$ cat config.mk
export PLATFORM = ihp-sg13g2
export DESIGN_NAME = mul_add_sched_flat
export DESIGN_NICKNAME = d
export VERILOG_FILES = /design/src/rtl/mul_add_pkg.sv /design/src/rtl/mul_add_sched_if.sv /design/src/rtl/mul_add_sched_rr_arbiter.sv /design/src/rtl/mul_add_sched.sv /design/src/flat_wrapper.sv
export SDC_FILE = /design/constraint.sdc
export NUM_CORES = 1
export LEC_CHECK = 0
export BUFFER_PORTS_ARGS = -buffer_cell sg13g2_buf_2
export CAP_MARGIN = 20
export CORE_MARGIN = 20
export CORE_UTILIZATION = 51
export DETAILED_ROUTE_END_ITERATION = 6
export HOLD_SLACK_MARGIN = 0.12
export PLACE_DENSITY = 0.82
export SYNTH_ARGS = -nofsm -noshare
export SYNTH_HDL_FRONTEND = slang
export SYNTH_SLANG_ARGS = --single-unit
$ cat constraint.sdc
create_clock -name clk -period 1.55 [get_ports clk]
set_input_delay 0.31 -clock clk [delete_from_list [all_inputs] [get_ports clk]]
set_output_delay 0.31 -clock clk [all_outputs]
set_load 0.005 [all_outputs]
$ cat src/rtl/mul_add_pkg.sv
//------------------------------------------------------------------------------
// Module   : mul_add_pkg
// Purpose  : Shared widths, default core latencies and tag record for mul_add_sched.
// Revision : 1.0
//------------------------------------------------------------------------------
`default_nettype none

package mul_add_pkg;

    localparam int DATA_WIDTH  = 32;
    localparam int NUM_REQ     = 4;
    localparam int MUL_LATENCY = 5;
    localparam int ADD_LATENCY = 7;
    localparam int TAG_WIDTH   = $clog2(NUM_REQ);

    typedef struct packed {
        logic                 valid;
        logic [TAG_WIDTH-1:0] owner;
    } tag_t;

endpackage

`default_nettype wire

$ cat src/rtl/mul_add_sched_if.sv
//------------------------------------------------------------------------------
// Module   : mul_add_sched_if
// Purpose  : Requester and FP-core signal bundle for mul_add_sched.
// Revision : 1.0
//------------------------------------------------------------------------------
`default_nettype none

interface mul_add_sched_if #(
    parameter int DATA_WIDTH = mul_add_pkg::DATA_WIDTH,
    parameter int NUM_REQ    = mul_add_pkg::NUM_REQ
);

    logic [NUM_REQ-1:0]            req;
    logic [NUM_REQ*DATA_WIDTH-1:0] req_a;
    logic [NUM_REQ*DATA_WIDTH-1:0] req_b;
    logic [NUM_REQ*DATA_WIDTH-1:0] req_c;
    logic [NUM_REQ-1:0]            gnt;
    logic [NUM_REQ-1:0]            busy;
    logic                          core_aclr;
    logic                          core_en;
    logic [DATA_WIDTH-1:0]         mul_a;
    logic [DATA_WIDTH-1:0]         mul_b;
    logic [DATA_WIDTH-1:0]         mul_result;
    logic [DATA_WIDTH-1:0]         add_a;
    logic [DATA_WIDTH-1:0]         add_b;
    logic [DATA_WIDTH-1:0]         add_result;
    logic [DATA_WIDTH-1:0]         result;
    logic [NUM_REQ-1:0]            done;

    // Scheduler side
    modport master (
        input  req, req_a, req_b, req_c, mul_result, add_result,
        output gnt, busy, core_aclr, core_en, mul_a, mul_b, add_a, add_b, result, done
    );

    // Requesters and FP cores
    modport slave (
        output req, req_a, req_b, req_c, mul_result, add_result,
        input  gnt, busy, core_aclr, core_en, mul_a, mul_b, add_a, add_b, result, done
    );

endinterface

`default_nettype wire

$ cat src/rtl/mul_add_sched_rr_arbiter.sv
//------------------------------------------------------------------------------
// Module   : rr_arbiter
// Purpose  : Round-robin one-hot arbiter; search starts after the last winner.
// Revision : 1.0
//------------------------------------------------------------------------------
`default_nettype none

module rr_arbiter #(
    parameter int NUM_REQ = 4,
    localparam int c_idx_w = $clog2(NUM_REQ)
) (
    input  logic               clk,
    input  logic               rst_n,
    input  logic [NUM_REQ-1:0] eligible,
    input  logic               advance,
    output logic [NUM_REQ-1:0] grant,
    output logic [c_idx_w-1:0] last
);

    logic [c_idx_w-1:0] r_last;
    logic [c_idx_w-1:0] w_idx;
    logic [c_idx_w-1:0] w_win_idx;

    // Walk from the farthest candidate back to last+1 so the nearest eligible one wins.
    always_comb begin
        grant     = '0;
        w_idx     = '0;
        w_win_idx = r_last;
        for (int i = NUM_REQ; i >= 1; i--) begin
            w_idx = c_idx_w'((int'(r_last) + i) % NUM_REQ);
            if (eligible[w_idx]) begin
                grant        = '0;
                grant[w_idx] = 1'b1;
                w_win_idx    = w_idx;
            end
        end
    end

    always_ff @(posedge clk or negedge rst_n) begin
        if (!rst_n) begin
            r_last <= c_idx_w'(NUM_REQ - 1);
        end else if (advance) begin
            r_last <= w_win_idx;
        end
    end

    assign last = r_last;

endmodule

`default_nettype wire

$ cat src/rtl/mul_add_sched.sv
//------------------------------------------------------------------------------
// Module   : mul_add_sched
// Purpose  : Shares one pipelined FP multiplier and adder among NUM_REQ requesters (a*b+c).
// Revision : 1.0
//------------------------------------------------------------------------------
`default_nettype none

module mul_add_sched #(
    parameter int DATA_WIDTH  = mul_add_pkg::DATA_WIDTH,
    parameter int NUM_REQ     = mul_add_pkg::NUM_REQ,
    parameter int MUL_LATENCY = mul_add_pkg::MUL_LATENCY,
    parameter int ADD_LATENCY = mul_add_pkg::ADD_LATENCY
) (
    input  logic             clk,
    input  logic             rst_n,
    mul_add_sched_if.master  bus
);

    import mul_add_pkg::*;

    localparam int c_tag_depth = MUL_LATENCY + ADD_LATENCY + 1;
    localparam int c_c_depth   = MUL_LATENCY + 1;
    localparam int c_idx_w     = $clog2(NUM_REQ);

    logic [NUM_REQ-1:0]    w_eligible;
    logic [NUM_REQ-1:0]    w_grant;
    logic [NUM_REQ-1:0]    w_retire;
    logic [c_idx_w-1:0]    w_last;
    logic                  w_issue;
    logic [DATA_WIDTH-1:0] w_a_sel;
    logic [DATA_WIDTH-1:0] w_b_sel;
    logic [DATA_WIDTH-1:0] w_c_sel;
    tag_t                  w_tag_head;
    tag_t                  w_tag_tail;

    logic                  r_issue;
    logic [NUM_REQ-1:0]    r_busy;
    logic [NUM_REQ-1:0]    r_done;
    logic [DATA_WIDTH-1:0] r_mul_a;
    logic [DATA_WIDTH-1:0] r_mul_b;
    logic [DATA_WIDTH-1:0] r_result;
    tag_t                  r_tag_pipe [c_tag_depth-1];
    logic [DATA_WIDTH-1:0] r_c_pipe   [c_c_depth];

    assign w_eligible = bus.req & ~r_busy & {NUM_REQ{rst_n}};
    assign w_issue    = |w_grant;

    rr_arbiter #(
        .NUM_REQ (NUM_REQ)
    ) u_arbiter (
        .clk      (clk),
        .rst_n    (rst_n),
        .eligible (w_eligible),
        .advance  (w_issue),
        .grant    (w_grant),
        .last     (w_last)
    );

    always_comb begin
        w_a_sel = '0;
        w_b_sel = '0;
        w_c_sel = '0;
        for (int k = 0; k < NUM_REQ; k++) begin
            if (w_grant[k]) begin
                w_a_sel = bus.req_a[k*DATA_WIDTH +: DATA_WIDTH];
                w_b_sel = bus.req_b[k*DATA_WIDTH +: DATA_WIDTH];
                w_c_sel = bus.req_c[k*DATA_WIDTH +: DATA_WIDTH];
            end
        end
    end

    // The arbiter pointer moves only on a grant, so one cycle after an issue it
    // names that issue's owner; together with r_issue it forms tag stage 0.
    always_comb begin
        w_tag_head.valid = r_issue;
        w_tag_head.owner = TAG_WIDTH'(w_last);
    end

    assign w_tag_tail = r_tag_pipe[c_tag_depth-2];

    always_comb begin
        w_retire = '0;
        if (w_tag_tail.valid) begin
            w_retire[w_tag_tail.owner] = 1'b1;
        end
    end

    always_ff @(posedge clk or negedge rst_n) begin
        if (!rst_n) begin
            r_issue  <= 1'b0;
            r_busy   <= '0;
            r_done   <= '0;
            r_mul_a  <= '0;
            r_mul_b  <= '0;
            r_result <= '0;
            for (int i = 0; i < c_tag_depth - 1; i++) begin
                r_tag_pipe[i] <= '0;
            end
            for (int i = 0; i < c_c_depth; i++) begin
                r_c_pipe[i] <= '0;
            end
        end else begin
            if (w_issue) begin
                r_mul_a <= w_a_sel;
                r_mul_b <= w_b_sel;
            end
            r_issue       <= w_issue;
            r_tag_pipe[0] <= w_tag_head;
            for (int i = 1; i < c_tag_depth - 1; i++) begin
                r_tag_pipe[i] <= r_tag_pipe[i-1];
            end
            r_c_pipe[0] <= w_c_sel;
            for (int i = 1; i < c_c_depth; i++) begin
                r_c_pipe[i] <= r_c_pipe[i-1];
            end
            r_busy <= (r_busy & ~w_retire) | w_grant;
            r_done <= w_retire;
            if (w_tag_tail.valid) begin
                r_result <= bus.add_result;
            end
        end
    end

    assign bus.gnt       = w_grant;
    assign bus.busy      = r_busy;
    assign bus.done      = r_done;
    assign bus.result    = r_result;
    assign bus.mul_a     = r_mul_a;
    assign bus.mul_b     = r_mul_b;
    assign bus.add_a     = bus.mul_result;
    assign bus.add_b     = r_c_pipe[c_c_depth-1];
    assign bus.core_aclr = ~rst_n;
    assign bus.core_en   = rst_n;

endmodule

`default_nettype wire

$ cat src/flat_wrapper.sv
// flat-port wrapper written by rule: the top's interface ports become plain ports
module mul_add_sched_flat import mul_add_pkg::*;
#(
    parameter int DATA_WIDTH  = mul_add_pkg::DATA_WIDTH,
    parameter int NUM_REQ     = mul_add_pkg::NUM_REQ,
    parameter int MUL_LATENCY = mul_add_pkg::MUL_LATENCY,
    parameter int ADD_LATENCY = mul_add_pkg::ADD_LATENCY
)
  (clk, rst_n, bus_req, bus_req_a, bus_req_b, bus_req_c, bus_mul_result, bus_add_result, bus_gnt, bus_busy, bus_core_aclr, bus_core_en, bus_mul_a, bus_mul_b, bus_add_a, bus_add_b, bus_result, bus_done);
  mul_add_sched_if #(.DATA_WIDTH(DATA_WIDTH), .NUM_REQ(NUM_REQ)) bus_i ();
  input  logic clk;
  input  logic rst_n;
  input wire logic [$bits(bus_i.req)-1:0] bus_req;
  input wire logic [$bits(bus_i.req_a)-1:0] bus_req_a;
  input wire logic [$bits(bus_i.req_b)-1:0] bus_req_b;
  input wire logic [$bits(bus_i.req_c)-1:0] bus_req_c;
  input wire logic [$bits(bus_i.mul_result)-1:0] bus_mul_result;
  input wire logic [$bits(bus_i.add_result)-1:0] bus_add_result;
  output wire logic [$bits(bus_i.gnt)-1:0] bus_gnt;
  output wire logic [$bits(bus_i.busy)-1:0] bus_busy;
  output wire logic [$bits(bus_i.core_aclr)-1:0] bus_core_aclr;
  output wire logic [$bits(bus_i.core_en)-1:0] bus_core_en;
  output wire logic [$bits(bus_i.mul_a)-1:0] bus_mul_a;
  output wire logic [$bits(bus_i.mul_b)-1:0] bus_mul_b;
  output wire logic [$bits(bus_i.add_a)-1:0] bus_add_a;
  output wire logic [$bits(bus_i.add_b)-1:0] bus_add_b;
  output wire logic [$bits(bus_i.result)-1:0] bus_result;
  output wire logic [$bits(bus_i.done)-1:0] bus_done;
  assign bus_i.req = bus_req;
  assign bus_i.req_a = bus_req_a;
  assign bus_i.req_b = bus_req_b;
  assign bus_i.req_c = bus_req_c;
  assign bus_i.mul_result = bus_mul_result;
  assign bus_i.add_result = bus_add_result;
  assign bus_gnt = bus_i.gnt;
  assign bus_busy = bus_i.busy;
  assign bus_core_aclr = bus_i.core_aclr;
  assign bus_core_en = bus_i.core_en;
  assign bus_mul_a = bus_i.mul_a;
  assign bus_mul_b = bus_i.mul_b;
  assign bus_add_a = bus_i.add_a;
  assign bus_add_b = bus_i.add_b;
  assign bus_result = bus_i.result;
  assign bus_done = bus_i.done;
  mul_add_sched #(.DATA_WIDTH(DATA_WIDTH), .NUM_REQ(NUM_REQ), .MUL_LATENCY(MUL_LATENCY), .ADD_LATENCY(ADD_LATENCY)) u_core (.clk(clk), .rst_n(rst_n), .bus(bus_i));
endmodule
[After elaboration in Yosys (flattened, before gate mapping)]
Cells that the tools add are included.
Widths: inputs -> output; s select.
Cells by class
  add/subtract/negate cells: 4
  shifts and indexed selects: 0
  eq/ne operators: 0
  bitwise operators: 7
  multiplexer cells: 39
  div/mod/pow operators: 0
  $lt $le $gt $ge: 10
  multiply operators: 0
  reductions and logical operators: 8
Operator list (count)
  $mux 32: 12
  $mux 4: 5
  $lt 2x3->1 const B: 5
  $and 4x4->4: 3
  $demux 1 s2: 5
  $ge 2x1->1 const B: 5
  $mux 1: 9
  $bmux 1 s2: 4
  $mux 2: 4
  $not 4->4: 2
  $logic_and 1x1->1: 5
  $add 2x1->2 const B: 2
  $add 2x2->2 const B: 2
  $or 4x4->4: 1
  $reduce_bool 4->1: 1
  $reduce_or 4->1: 1
  $reduce_and 2->1: 1
  $not 1->1: 1
Word-level totals
  memories kept: 0
  register bits after elaboration: 335
  RAM bits: 0
  bits in latches: 0
  memory bits (read-only): 0

[Depth between registers and ports, before layout]
  depth after elaboration: 13
  depth in mapped cells: 10

[Modules after synthesis]
From an unflattened synthesis, not the netlist that was laid out.
Second synthesis, totals
  cell total of the unflattened synthesis: 1125
  area, all modules: 24468.9 µm²
By module, submodules not included
  mul_add_sched: area an instance 23884.8 µm², sequential area each 16313.3 µm², cells an instance 1078, instances 1
  rr_arbiter: area an instance 584.1 µm², sequential area each 98.0 µm², cells an instance 47, instances 1

[Worst setup path before layout]
No wires, ideal clock.
  path kind: input port to output port
  start: input port bus_req[1]
  end: output port bus_gnt[3]
  path slack: 0.256 ns
  data required time: 1.240 ns
  cell stages on the path: 8
  arrival: 0.984 ns
  path buffers: 3
  cell sequence: nor2b_2 buf_8 a21oi_2 o21ai_1 a21o_1 buf_4 buf_8 inv_1
Between the ends
  cells in the longest elaborated chain, start to end: 8
Ends and longest elaborated chain
  start: declaration: RTL line flat_wrapper.sv:13  | input wire logic [$bits(bus_i.req)-1:0] bus_req;
  $and 4x4->4 * (2 in series): RTL line mul_add_sched.sv:45  | assign w_eligible = bus.req & ~r_busy & {NUM_REQ{rst_n}};
  $bmux 1 s2: RTL line mul_add_sched_rr_arbiter.sv:31  | if (eligible[w_idx]) begin
  $mux 1 (not written as such): RTL line mul_add_sched_rr_arbiter.sv:31
  $mux 4 (3 in series): RTL line mul_add_sched_rr_arbiter.sv:31
  $mux 4 *: RTL line mul_add_sched_rr_arbiter.sv:31
  end: declaration: RTL line flat_wrapper.sv:19  | output wire logic [$bits(bus_i.gnt)-1:0] bus_gnt;
Mark *: on every way between the ends. The rest lies on a longest branch, timed or not. The select of a mux whose other input is x is not followed.

[Worst setup path in the final report]
  start: register u_core.r_busy[2], in the netlist u_core.bus.busy[2]
  end: output port bus_gnt[1]
Between the ends
  cells in the longest elaborated chain, start to end: 9
Ends and longest elaborated chain
  start: declaration: RTL line mul_add_sched.sv:37  | logic [NUM_REQ-1:0] r_busy;
  start signal: assignment: RTL line mul_add_sched.sv:116  | r_busy <= (r_busy & ~w_retire) | w_grant;
  $not 4->4 *: RTL line mul_add_sched.sv:45
  $and 4x4->4 * (2 in series): RTL line mul_add_sched.sv:45
  $bmux 1 s2: RTL line mul_add_sched_rr_arbiter.sv:31
  $mux 1 (not written as such): RTL line mul_add_sched_rr_arbiter.sv:31
  $mux 4 (3 in series): RTL line mul_add_sched_rr_arbiter.sv:31
  $mux 4 *: RTL line mul_add_sched_rr_arbiter.sv:31
Marked as above.

==> flow_summary.ini <==
[run_status]
run_status = finished, violations left
failed_checks = negative setup slack

[layout]
seq_area_mm2 = 0.01642
design.final.nets = 2862
n_diodes = 0
final_layout_size_suffix_gt1_frac = 0.3672
layout-area-overhead-vs-synth_pct = 31.75
final_cell_count_no_fill = 2413
multi_input_area_mm2 = 0.009658
fill_cell_count = 2527

[global_routing]
grt_pass1_wl_mm = 127.9
global_route.usage.total = 0.1414
antenna_found_initial = 0
grt_overflow = 0
pin_count_of_the_biggest_net_entering_global_routing = 9
first_global_vias = 15800

[worst_setup_path]
cp.required_ns = 1.24
kind_of_launch_point_of_the_worst_setup_path = flop
rr_worst_depth = 9
crit_arrival_ns = 1.33
r2r_setup_slack_ns = -0.03
rr_startpoint = u_core.bus.busy[2]
critPathKind = flop to output pin
worstPathMaxFanout = 2
worst_r2r_endpoint = u_core.r_c_pipe[186]
endpoint_kind = output pin

[placement]
dpl.hpwl_mm = 69.82
port_buffers = 563
globalplace.congestion = 0.6637
numPlacedInstances = 2298

[pwr]
seq_power_share = 0.522
vdd_ir_drop_max_mv = 19.10
swShare = 0.2350
p_leak_nw = 1492
switchingPower_mw = 7.553
share_clk_of_total_power = 0.234
design_power_total_mw = 32.14
internal_power_mw = 24.58
cellPowerDensity_mw_per_mm2 = 822.7
pwr-share-comb = 0.244

[routing]
detail_route.wirelength.metal2_mm = 43.44
route.final.wire_length_mm = 90.66
detailedRoute.firstPassIterationCount = 5
metal4_length_mm = 6.932
routed-wl-metal3_mm = 40.00
drt_first_iter_violations = 1451
drcViolationCount = 0
antenna_violating_nets_post_route = 0
route.vias.total = 16360
vias_per_cell = 6.782
avgRoutedWirePerCell_um = 37.57

[clock_tree]
clock_tree.buffer_depth = 3
cts-buffers-inserted = 51
clk_latency_ns = 0.32
tritoncts = built
clock_root_cell = buf_8
clk_transition_reported_paths_ns = 0.03
htree_levels = 3
post_cts_hold_buffer_count = 0
clock_sinks = 335

[synthesis]
yosys.cell_types.count = 30
synth_fp_nets = 2076
synth_seq_area_share = 0.5535
synth.area.top_cells = dfrbpq_1, nor3_1, o21ai_1
synthesis.yosys.warnings = 1
postSynthRegisterBits = 335
post_synth_inst_count = 1622
syn_area_mm2 = 0.02965
syn_area_per_cell_um2 = 18.28
synthDominantCellAreaShare = 0.5535
synth_area_leader_cell = dfrbpq_1

[die]
fp-row-count = 63
die_w_um = 281.1
ioPinCount = 628
tapCellCount = 0
fp.coreArea_mm2 = 0.05738
fp.dieH_um = 281.1
floorplan.die_area_mm2 = 0.07903
starting_utilization_of_the_core_area = 0.5167

[timing]
finalHoldViolations = 0
fanout_violations = 0
setup-violations-final = 9
worst_slew_margin_rel = 0.8939
max_freq_ghz = 0.6116
max_slew.worst_pin.slew_ns = 0.2659
worst_clock_skew_ns = 0.01422
min_period_over_period = 1.055
min_period_ns = 1.635
grt_setup_unrepaired = yes
final_critical_path_setup_slack_ns = -0.08506
final_slew_violations = 0

[hold_path]
timing.hold.worst.start = bus_req_a[3]
hold-path-cell-count = 3
hold_path_class = input pin to flop
min_to = u_core.bus.mul_a[3]

[job]
max_cap_violations = 0
-- metrics by stage --
stage               worst slack (ns)  TNS (ns)  utilization  hold WS (ns)  area (µm²)
floorplan                     0.2557         0            -        0.1836       29650
global placement             -0.2216    -7.549       0.6244        0.1837       35830
detailed placement           -0.2085    -10.62       0.6244        0.1842       35830
CTS                          -0.1237   -0.1836       0.6730        0.1251       38620
global route                 -0.1956    -2.893       0.6808        0.1297       39070
finish                      -0.08506   -0.3265       0.6808        0.1554       39070
-- final cells by class --
class / count / area share
Clock inverter: 1 / 0.0001393
Multi-Input combinational cell: 887 / 0.2472
Timing Repair Buffer: 965 / 0.2476
Inverter: 168 / 0.02355
Clock buffer: 57 / 0.06117
Sequential cell: 335 / 0.4204
-- cells in the mapped netlist --
library cell,number
a21o_1,3
nand2_1,67
and2_1,2
nor3_1,194
nand2b_2,1
inv_1,168
dfrbpq_1,335
nand2b_1,7
a22oi_1,2
nor2b_2,4
nor2b_1,1
buf_1,98
mux2_1,32
a21oi_1,16
buf_8,29
a21oi_2,52
and4_1,96
nor2_1,69
or2_1,1
buf_16,6
nor4_2,1
buf_4,27
nand3b_1,3
a221oi_1,98
nand2_2,2
and3_1,1
nor2_2,1
nand4_1,64
buf_2,72
o21ai_1,170
-- metal layers --
| layer | vias up | global-route usage | share of wire |
|---|---|---|---|
| Metal1 | 7537 | - | - |
| Metal2 | 7687 | 0.3479 | 0.48 |
| Metal3 | 1102 | 0.2221 | 0.44 |
| Metal4 | 38 | 0.01014 | 0.076 |
| Metal5 | - | 0 | 0.0031 |
-- cell families (layout without fill, tap and decap cells) --
logic type / after synthesis / after routing / share of synthesized area
buffers and inverters: 400 / 1191 / 0.1223
and+or+nand+nor: 514 / 514 / 0.1723
AOI/OAI and AO/OA: 341 / 341 / 0.1324
muxes: 32 / 32 / 0.01958
DFF: 335 / 335 / 0.5535
-- state kept, by name, summed over array words and instances, names as in the netlist --
register / cells
u_core.bus.add_b: 32
u_core.bus.busy: 4
u_core.bus.done: 4
u_core.bus.mul_a: 32
u_core.bus.mul_b: 32
u_core.bus.result: 32
u_core.r_c_pipe: 160
u_core.r_issue: 1
u_core.r_tag_pipe: 36
u_core.u_arbiter.last: 2
-- worst max-delay path by stage --
| stage | from | end | slack, ns | depth (start not counted) |
|---|---|---|---|---|
| after floorplan | bus_req[1] | bus_gnt[3] | 0.26 | 8 |
| after global placement | rst_n | u_core.r_c_pipe[186] | -0.22 | 9 |
| after detailed placement | rst_n | u_core.r_c_pipe[186] | -0.21 | 9 |
| after CTS | u_core.bus.busy[3] | bus_gnt[1] | -0.12 | 6 |
| after global routing | u_core.bus.busy[3] | bus_gnt[1] | -0.20 | 6 |
| final | u_core.bus.busy[2] | bus_gnt[1] | -0.09 | 6 |
-- placed cells by master, fill, tap and decap left out, drive strengths merged --
master / netlist / routed
nor4: 1 / 1
o21ai: 170 / 170
and3: 1 / 1
a21oi: 68 / 68
nand2b: 8 / 8
dfrbpq: 335 / 335
nor3: 194 / 194
mux2: 32 / 32
a221oi: 98 / 98
nand4: 64 / 64
nor2b: 5 / 5
nand2: 69 / 69
and2: 2 / 2
a21o: 3 / 3
or2: 1 / 1
and4: 96 / 96
nor2: 70 / 70
a22oi: 2 / 2
nand3b: 3 / 3
inv: 168 / 169
buf: 232 / 1022
-- power groups by stage --
stage / Sequential (mW) / Combinational [mW] / Clock (mW)
6_report: 16.8 / 7.84 / 7.51
5_1_grt: 17.0 / 8.34 / 7.82
4_1_cts: 16.8 / 7.46 / 7.52
3_5_place_dp: 16.8 / 7.17 / 0
3_3_place_gp: 16.7 / 6.94 / 0
2_1_floorplan: 16.5 / 4.00 / 0
-- repair_timing --
action	in CTS	in global routing
gates resized for setup	25	63
setup buffers	35	22
pin swaps	8	22
gates cloned	0	0
endpoints found under the setup margin	4	95
-- worst max-delay path, stage by stage, from the launching register on --
cell,delay (ns)
dfrbpq_2,0.22
nand2b_1,0.11
a221oi_1,0.08
a221oi_1,0.26
buf_4,0.19
buf_8,0.08
buf_8,0.07
Note: power is estimated with default switching activity, not from simulation.
